===== src/rtl/tenbit_pkg.sv =====
// Shared definitions for the ten-bit serializer: default word width,
// controller state encoding and the level held on the line between frames.
package tenbit_pkg;

  localparam int WIDTH_DEFAULT = 10;

  typedef enum logic [1:0] {
    IDLE  = 2'b00,
    SHIFT = 2'b01,
    DONE  = 2'b10
  } state_t;

  localparam logic IDLE_LEVEL = 1'b0;

endpackage


===== src/rtl/tenbit_serializer_bit_timer.sv =====
// Modulo-CLKS_PER_BIT counter; bit_tick marks the last clock of the current bit.
module bit_timer #(
  parameter int CLKS_PER_BIT = 4
) (
  input  logic clk,
  input  logic rst,
  input  logic en,
  input  logic clr,
  output logic bit_tick
);

  // Keep at least one counter bit so CLKS_PER_BIT=1 still elaborates.
  localparam int CW = (CLKS_PER_BIT > 1) ? $clog2(CLKS_PER_BIT) : 1;
  localparam logic [CW-1:0] TERMINAL = CW'(CLKS_PER_BIT - 1);

  logic [CW-1:0] count;

  assign bit_tick = en && (count == TERMINAL);

  always_ff @(posedge clk or negedge rst) begin
    if (!rst) begin
      count <= '0;
    end else if (clr) begin
      count <= '0;
    end else if (en) begin
      count <= bit_tick ? '0 : count + 1'b1;
    end
  end

endmodule


===== src/rtl/tenbit_serializer.sv =====
// Parallel-to-serial shifter: accepts a word on a valid/ready handshake and
// drives it bit by bit, each held CLKS_PER_BIT clocks, framed by frame/done.
module tenbit_serializer
  import tenbit_pkg::*;
#(
  parameter int WIDTH        = WIDTH_DEFAULT,
  parameter int CLKS_PER_BIT = 4,
  parameter bit MSB_FIRST    = 1'b1
) (
  input  logic                     clk,
  input  logic                     rst,
  input  logic [WIDTH-1:0]         par_data,
  input  logic                     load_valid,
  output logic                     load_ready,
  output logic                     serial_out,
  output logic                     frame,
  output logic [$clog2(WIDTH)-1:0] bit_index,
  output logic                     done
);

  localparam int IW = $clog2(WIDTH);
  localparam logic [IW-1:0] LAST_INDEX = IW'(WIDTH - 1);

  state_t           state;
  logic [WIDTH-1:0] shift_reg;
  logic [WIDTH-1:0] shift_next;
  logic             bit_tick;

  // Rotate rather than shift so the word's head bit is always at a fixed end.
  assign shift_next = MSB_FIRST ? {shift_reg[WIDTH-2:0], shift_reg[WIDTH-1]}
                                : {shift_reg[0], shift_reg[WIDTH-1:1]};

  function automatic logic head_bit(input logic [WIDTH-1:0] word);
    return MSB_FIRST ? word[WIDTH-1] : word[0];
  endfunction

  bit_timer #(
    .CLKS_PER_BIT(CLKS_PER_BIT)
  ) u_bit_timer (
    .clk      (clk),
    .rst      (rst),
    .en       (state == SHIFT),
    .clr      (state != SHIFT),
    .bit_tick (bit_tick)
  );

  always_ff @(posedge clk or negedge rst) begin
    if (!rst) begin
      state      <= IDLE;
      load_ready <= 1'b1;
      serial_out <= IDLE_LEVEL;
      frame      <= 1'b0;
      bit_index  <= '0;
      done       <= 1'b0;
      shift_reg  <= '0;
    end else begin
      case (state)
        IDLE: begin
          if (load_valid) begin
            state      <= SHIFT;
            load_ready <= 1'b0;
            frame      <= 1'b1;
            shift_reg  <= par_data;
            serial_out <= head_bit(par_data);
            bit_index  <= '0;
          end
        end
        SHIFT: begin
          if (bit_tick) begin
            if (bit_index == LAST_INDEX) begin
              state      <= DONE;
              frame      <= 1'b0;
              serial_out <= IDLE_LEVEL;
              done       <= 1'b1;
              bit_index  <= '0;
            end else begin
              shift_reg  <= shift_next;
              serial_out <= head_bit(shift_next);
              bit_index  <= bit_index + 1'b1;
            end
          end
        end
        DONE: begin
          state      <= IDLE;
          done       <= 1'b0;
          load_ready <= 1'b1;
        end
        default: begin
          state      <= IDLE;
          load_ready <= 1'b1;
          serial_out <= IDLE_LEVEL;
          frame      <= 1'b0;
          bit_index  <= '0;
          done       <= 1'b0;
        end
      endcase
    end
  end

endmodule

===== config.mk =====
export PLATFORM = asap7
export DESIGN_NAME = tenbit_serializer
export DESIGN_NICKNAME = d
export VERILOG_FILES = /design/src/rtl/tenbit_pkg.sv /design/src/rtl/tenbit_serializer_bit_timer.sv /design/src/rtl/tenbit_serializer.sv
export SDC_FILE = /design/constraint.sdc
export NUM_CORES = 1
export LEC_CHECK = 0
export ABC_AREA = 1
export BUFFER_PORTS_ARGS = -buffer_cell BUFx2_ASAP7_75t_R
export CAP_MARGIN = 20
export CORE_MARGIN = 1.2
export CORE_UTILIZATION = 55
export CORNER = BC
export DETAILED_ROUTE_END_ITERATION = 8
export PLACE_DENSITY = 0.9
export SLEW_MARGIN = 20
export SYNTH_ARGS = -nofsm -noshare
export SYNTH_HDL_FRONTEND = slang
export SYNTH_SLANG_ARGS = --single-unit
export TNS_END_PERCENT = 100

===== constraint.sdc =====
# times in ps, capacitances in fF
create_clock -name clk -period 380 [get_ports clk]
set_input_delay 114 -clock clk [delete_from_list [all_inputs] [get_ports clk]]
set_output_delay 114 -clock clk [all_outputs]
set_load 1 [all_outputs]

==> impl_results.md, run 1 <==
* Core Area at about 37 µm²
* Largest net degree at the start of global routing at 23
* DRT Pass-1 Iters at 2
* Tcrit/Tclk final at between 60% and 70%
* TritonCTS Buffers at 3
* Area Overhead vs Synth at 15.3%
* Max Cap Viol at 0
* Syn avg cell area at 0.135 µm²
* IO Count at 21
* Register Area at 8.34 µm²
* Status: complete, no violations
* CTS tree: built
* Post-route cell area at between 20 and 25 µm²
* Final Slew Violations at 0
* Die height at about 8.7 µm
* CP Capture Type: output port
* PostCTS Resize Cnt at 0
* Commonest non-fill, non-tap cell in the layout: NAND2x1
* Kind of critical path: flip-flop to output port
* Skew-Pair Late Insertion Delay at around 35 ps
* Static Leak at roughly 12 nW
* FF+latch count, synth at 22
* Highest-count cells in the layout ignoring fill and taps: NAND2x1 (55), BUFx2 (23), INVx1 (22), DFFASRHQNx1 (22), TIEHIx1 (22)
* FP Rows at 22
* Setup TNS at 0 ps
* Starting Density at a little under 60%
* Worst Hold Class: flip-flop to flip-flop
* Critical path launch point type: flip-flop
* Mapped Cells at approximately 160
* Maximum root-to-sink buffer count at 2
* Hold buffers post-CTS at 0
* Fill cells at 196
* Crit-path max FO at 5
* Slew @ Worst Pin at around 110 ps
* Sequential area share after synthesis at 38.5%
* # port buffers at 20
* GR Overflow Total at 0
* Clk sink count at 22
* Die area at 75.3 µm²
* Relative slew margins at around 66%
* Req. time, crit path at around 270 ps
* RePlAce Congestion at between 0.4 and 0.5
* Final setup violation count at 0
* Skew final at 2.89 ps
* DR iter-0 viols at between 40 and 50
* Share of layout cells above drive strength 1 at roughly 18%
* M2 WL at around 130 µm
* Ys Warns at 1
* Nets at roughly 220
* Reg clk slew, reported paths at 26 ps
* Footprint of the multi-input gates at approximately 12 µm²
* Fmax at slightly above 4 GHz
* Synthesized area at about 22 µm²
* Final min period at between 200 and 250 ps
* CP arrival at around 130 ps
* Via-per-instance ratio at ~5.7
* Maximum vdd drop at between 7 and 8 mV
* Clock root buffer: BUFx2
* Vias in the first global route at around 1400
* RSZ-0062 raised after global routing: false
* Count of cell types in the netlist at 22
* Antenna diodes at 0
* PwrDens at ~24000 nW/µm²
* # Post-CTS Setup Buffers at 0
* WL M3 at between 150 and 200 µm
* Hold Slack at just under 40 ps
* Residual DRC at 0
* Max reg flops at 10
* Placed Area at 24.8 µm²
* Antenna-violating nets left at 0
* WL per Instance at 1.40 µm
* Final wirelength at ~340 µm
* Post-DP HPWL at around 260 µm
* Final Hold Vio Count at 0
* GRT Total Usage at under 10%
* H-tree lvl count at 1
* First-pass GRT wire length at about 600 µm
* Via count at between 1000 and 1500
* Die width at between 8 and 9 µm
* M4 routed WL at 28 µm
cells in the mapped netlist (all sizes together):
cell	n	share of area, %
DFFASRHQN	22	38
BUF	5	2.6
INV	26	5.6
AOI21	3	1.6
NAND2	59	25
NOR2	6	2.7
TIEHI	1	0.20
XOR2	1	0.74
AND3	1	0.40
AO21	5	2.0
OA21	1	0.47
NAND3	14	11
AOI22	1	0.67
OAI21	16	8.6
power breakdown:
part           leakage, nW  internal (W)  switching [W]   total, W
Sequential            2.43      0.000135      0.0000313   0.000167
Clock                0.130     0.0000108      0.0000257  0.0000365
Combinational         9.53      0.000118       0.000270   0.000388
Total                 12.1      0.000265       0.000327   0.000591
per-layer routing:
metal / up-vias / GRT usage, % / share of wire, %
M2: 748 / 12.9 / 37
M3: 73 / 12.4 / 50
M6: 0 / 0 / 0
M7: - / 0 / 0
M5: 0 / 2.74 / 4.4
M4: 16 / 1.61 / 8.2
M1: 548 / - / -
final timing paths:
| kind | from | end | slack (ps) | depth (start not counted) |
|---|---|---|---|---|
| max in group asynchronous | rst | load_ready | 257 | 1 |
| min | done | done | 40 | 1 |
| max | bit_index[0] | bit_index[0] | 134 | 2 |
| min reg2reg | done | done | 40 | 1 |
| max reg2reg | state[0] | shift_reg[1] | 147 | 6 |
| min in group asynchronous | rst | shift_reg[2] | 84 | 1 |
cells by family after synthesis:
| kind of cell | Yosys count | share of synthesized area, % |
|---|---|---|
| xor gates and xnor gates | 1 | 0.740 |
| other | 1 | 0.202 |
| and+or+nand+nor | 80 | 38.9 |
| DFF | 22 | 38.5 |
| buffers and inverters | 31 | 8.27 |
| AOI/OAI and AO/OA | 26 | 13.4 |
stage by stage:
stage               worst slack (ps)  instances  utilization (%)  power (W)
finish                           134        244             67.7   0.000591
CTS                              133        244             67.7   0.000593
detailed placement               135        241             67.2   0.000557
global route                     128        244             67.7   0.000617
floorplan                        170        182                -   0.000533
global placement                 138        241             67.2   0.000551
worst max-delay path, cell delays in order, from the launching register on:
cell and delay, ps:
DFFASRHQNx1 60, INVx1 19, BUFx2 17
final cells by class:
| cell class | instances | area share, % |
|---|---|---|
| sequential | 22 | 33.4 |
| multi-input combinational | 107 | 46.0 |
| tap | 44 | 5.13 |
| timing repair buffer | 20 | 5.83 |
| clock buffer | 3 | 0.875 |
| tie | 22 | 3.85 |
| inverter | 26 | 4.90 |
Note: power is estimated with default switching activity, not from simulation.
==> inputs of run 2 (changes only) <==
clock period = 240 ps   (was 380 ps; I/O delays follow)
==> run 2 against run 1 <==
Power grew 65%. Cell count grew 1.6%. Largest cell class unchanged. Non-clock buffer count grew 3.
==> impl_results.md, run 2 (same netlist as run 1, synthesis figures left out) <==
* Highest-count cells in the layout ignoring fill and taps: NAND2x1 (55), BUFx2 (23), INVx1 (22), DFFASRHQNx1 (22), TIEHIx1 (22)
* Final Slew Violations at 0
* Nets at approximately 220
* PostCTS Resize Cnt at 0
* TritonCTS Buffers at 3
* Commonest non-fill, non-tap cell in the layout: NAND2x1
* RePlAce Congestion at slightly below 0.5
* Die height at just under 9 µm
* Post-DP HPWL at 290 µm
* Max Cap Viol at 0
* Final Hold Vio Count at 0
* H-tree lvl count at 1
* Clock share of power at 8.1%
* Antenna-violating nets left at 0
* Fill cells at roughly 180
* Internal Power at between 0.0004 and 0.0005 W
* CP arrival at roughly 230 ps
* Via count at 1407
* # Post-CTS Setup Buffers at 0
* Area Overhead vs Synth at 17.3%
* Die area at 75.3 µm²
* Worst Hold Class: input port to async pin
* Tcrit/Tclk final at approximately 87%
* # port buffers at 20
* Antenna diodes at 0
* First-pass GRT wire length at between 600 and 700 µm
* Crit-path max FO at 11
* GRT Total Usage at between 6 and 7%
* Vias in the first global route at between 1000 and 1500
* Skew-Pair Late Insertion Delay at roughly 36 ps
* Hold buffers post-CTS at 0
* FP Rows at 22
* CTS tree: built
* IO Count at 21
* Static Leak at approximately 12 nW
* Relative slew margins at 72.4%
* Logic pwr share at 64.6%
* Largest net degree at the start of global routing at 23
* Skew final at ~2.7 ps
* Maximum root-to-sink buffer count at 2
* Setup TNS at 0 ps
* CP Capture Type: flip-flop
* Switching power at roughly 0.00053 W
* Status: complete, no violations
* Final wirelength at approximately 360 µm
* RSZ-0062 raised after global routing: false
* Sequential share of power at between 20% and 30%
* Starting Density at about three fifths
* Maximum vdd drop at about 11 mV
* DRT Pass-1 Iters at 2
* WL per Instance at around 1.5 µm
* R2R Setup Slk at a little over 30 ps
* Critical path launch point type: flip-flop
* Residual DRC at 0
* Final min period at ~210 ps
* Max reg flops at 10
* Hold Slack at ~41 ps
* Via-per-instance ratio at between 5 and 6
* Die width at around 8.7 µm
* PwrDens at 38400 nW/µm²
* Reg clk slew, reported paths at between 20 and 30 ps
* CP max-delay cell: DFFASRHQNx1
* Final setup violation count at 0
* Share of layout cells above drive strength 1 at between 10% and 20%
* Core Area at 36.9 µm²
* GR Overflow Total at 0
* Kind of critical path: flip-flop to flip-flop
* Slew @ Worst Pin at slightly below 90 ps
* Max incr delay on CP at slightly above 70 ps
* Clk sink count at 22
* Worst path cell trace: INVx3 > NAND2x2 > AOI21x1 > NOR2x1 > OAI21x1 > NAND2x1
* Fmax at 4.79 GHz
* Sw Ratio at a little over half
* Req. time, crit path at 264 ps
* DR iter-0 viols at 37
* Clock root buffer: BUFx2
-- run 2: critical path, delay by kind of cell (launching register included) --
kind	cells	cell delay [ps]
flops	1	72
simple gates	3	73
buf+inv	1	15
compound gates	2	34
-- run 2: final timing paths --
| check | from | endpoint | cells past startpoint |
|---|---|---|---|
| max | state[0] | shift_reg[7] | 6 |
| max in group asynchronous | rst | load_ready | 1 |
| max reg2reg | state[0] | shift_reg[7] | 6 |
| min in group clk | done | done | 1 |
| min reg2reg | done | done | 1 |
| min | rst | shift_reg[1] | 1 |
-- run 2: stage by stage --
step	worst slack, ps	instances	cell area [µm²]	power (W)	utilization (%)
floorplan	63.8	182	22.6	0.000843	-
global placement	40.8	244	25.0	0.000888	67.9
detailed placement	37.3	244	25.0	0.000902	67.9
CTS	32.5	248	25.4	0.000979	68.9
global route	24.7	248	25.4	0.00102	68.9
finish	31.1	248	25.4	0.000977	68.9
-- run 2: final cells by class --
class	instances	area, µm²	area share (%)
multi-input combinational	107	11.5	45.2
sequential	22	8.34	32.8
timing repair buffer	23	1.72	6.77
tap	44	1.28	5.05
inverter	26	1.22	4.82
tie	22	0.962	3.78
clock buffer	4	0.394	1.55
-- run 2: power by group through the flow --
stage / sequential [W] / clock (W) / combinational [W]
after global placement: 0.000268 / 0 / 0.000621
after detailed placement: 0.000270 / 0 / 0.000632
after CTS: 0.000266 / 0.0000797 / 0.000634
final: 0.000266 / 0.0000796 / 0.000631
after global routing: 0.000269 / 0.0000836 / 0.000665
after floorplan: 0.000256 / 0 / 0.000588
-- run 2: metal layers --
metal / wire (µm) / part of all wire, % / global-route usage (%)
M6: 0 / 0 / 0
M3: 187 / 52 / 13.6
M5: 13 / 3.6 / 2.07
M7: 0 / 0 / 0
M4: 28 / 7.7 / 1.72
M2: 133 / 37 / 13.2
==> inputs of run 3 (changes only) <==
CELL_PAD_IN_SITES_DETAIL_PLACEMENT = 1   (was not set)
CELL_PAD_IN_SITES_GLOBAL_PLACEMENT = 2   (was not set)
CORE_UTILIZATION = 38   (was 55)
PLACE_DENSITY = 0.92   (was 0.9)
RECOVER_POWER = 25   (was not set)
REMOVE_ABC_BUFFERS = 1   (was not set)
==> run 3 against run 2 <==
Non-clock buffer count is the same. Global-route usage fell by 1.1 points. Maximum frequency is 0.49% lower. Critical path depth stayed put. Clock power hardly changed. Critical path type unchanged. Sequential power hardly changed.
==> impl_results.md, run 3 (same netlist as run 1, synthesis figures left out) <==
* Status: complete, no violations
* DR iter-0 viols at 23
* RePlAce Congestion at between 0.5 and 0.6
* Vias in the first global route at between 1000 and 1500
* PwrDens at ~38000 nW/µm²
* Reg clk slew, reported paths at roughly 28 ps
* Fmax at 4.76 GHz
* CP Buf/Inv Count at 2
* Final wirelength at around 390 µm
* Clock root buffer: BUFx2
* Maximum root-to-sink buffer count at 2
* Final Hold Vio Count at 0
* Crit path from: state[0]
* Crit-path leading delay family: flip-flops
* Via count at 1399
* Highest-count cells in the layout ignoring fill and taps: NAND2x1 (55), BUFx2 (23), INVx1 (22), DFFASRHQNx1 (22), TIEHIx1 (22)
* Max Cap Viol at 0
* Maximum vdd drop at ~7.1 mV
* Tcrit/Tclk final at between 80% and 90%
* Final std cells w/o fill at about 260
* Commonest non-fill, non-tap cell in the layout: NAND2x1
* Req. time, crit path at roughly 260 ps
* Via-per-instance ratio at about 5.4
* WL per Instance at 1.50 µm
* Starting Density at 39.6%
* RSZ-0062 raised after global routing: false
* Worst path most repeated cell: NAND2x1
* CP Capture Type: flip-flop
* Antenna-violating nets left at 0
* Die height at about 10 µm
* Die width at roughly 10 µm
* CTS tree: built
* Final setup violation count at 0
* FP Rows at 27
* Max reg flops at 10
* Final WS setup at approximately 30 ps
* Footprint of the multi-input gates at 11.5 µm²
* Residual DRC at 0
* Nets at roughly 220
* Crit-path max FO at 6
* H-tree lvl count at 1
* Relative slew margins at a little under three quarters
* Skew final at 2.74 ps
* Kind of critical path: flip-flop to flip-flop
* GR Overflow Total at 0
* First-pass GRT wire length at around 660 µm
* Critical path launch point type: flip-flop
* DRT Pass-1 Iters at 2
* Core Area at 54.7 µm²
* Final Slew Violations at 0
* CP arrival at about 230 ps
* Post-Place Setup Slack at 34.6 ps
* Setup TNS at 0 ps
* Hold_sp: done
* Area Overhead vs Synth at 18.9%
* Skew-Pair Late Insertion Delay at ~36 ps
* Share of layout cells above drive strength 1 at a little under a fifth
* Largest net degree at the start of global routing at 23
* Hold buffers post-CTS at 0
* TritonCTS Buffers at 3
* # port buffers at 20
* Clk sink count at 22
* Placed cells at around 250
* Die area at 99.1 µm²
* Antenna diodes at 0
* R2R Path Start: state[0]
* Worst path cell trace: NAND2x1 > INVx2 > AOI22x1 > BUFx6f > NAND3x1 > NAND2x1
* GRT Total Usage at under 10%
* Slew @ Worst Pin at approximately 90 ps
* Max incr delay on CP at slightly above 70 ps
* Static Leak at around 13 nW
* Fill cells at between 300 and 400
* Final min period at between 200 and 250 ps
* IO Count at 21
* Register Area at between 8 and 9 µm²
* Post-DP HPWL at between 200 and 300 µm
* CP max-delay cell: DFFASRHQNx1
* Worst Hold Class: flip-flop to flip-flop
* PostCTS Resize Cnt at 0
* # Post-CTS Setup Buffers at 0
==> run 3: final cells by class <==
type	instances	area share [%]
timing repair buffer	23	6.90
multi-input combinational	107	44.6
sequential	22	32.4
clock buffer	4	1.53
tap	54	6.11
tie	22	3.73
inverter	26	4.75
==> run 3: stage by stage <==
| step | area [µm²] | total power [W] | hold slack, ps | util, % |
|---|---|---|---|---|
| after global routing | 25.8 | 0.00103 | 41.5 | 47.1 |
| final | 25.8 | 0.000983 | 39.8 | 47.1 |
| after floorplan | 22.0 | 0.000804 | 38.2 | - |
| after global placement | 25.4 | 0.000907 | 39.7 | 46.4 |
| after detailed placement | 25.4 | 0.000914 | 40.0 | 46.4 |
| after CTS | 25.8 | 0.000993 | 40.3 | 47.1 |
==> run 3: path summary, 6_finish.rpt <==
| path | to | slack [ps] | cells after the start |
|---|---|---|---|
| setup / recovery | shift_reg[8] | 30 | 6 |
| hold / removal | done | 40 | 1 |
| setup reg to reg | shift_reg[8] | 30 | 6 |
| hold reg to reg | done | 40 | 1 |
| max in group asynchronous | load_ready | 163 | 1 |
| min in group asynchronous | u_bit_timer.count[0] | 42 | 1 |
==> run 3: power by group <==
group	total, W	internal (W)	switching [W]
registers	0.000264	0.000215	0.0000498
clock network	0.0000795	0.0000358	0.0000436
logic	0.000639	0.000206	0.000434
==> run 3: routing by layer <==
layer	GRT usage, %	wire (µm)	up-vias
M7	0	0	-
M3	10.8	196	60
M6	0	0	0
M4	1.36	22	12
M2	11.6	159	772
M5	1.41	9	0
M1	-	-	555
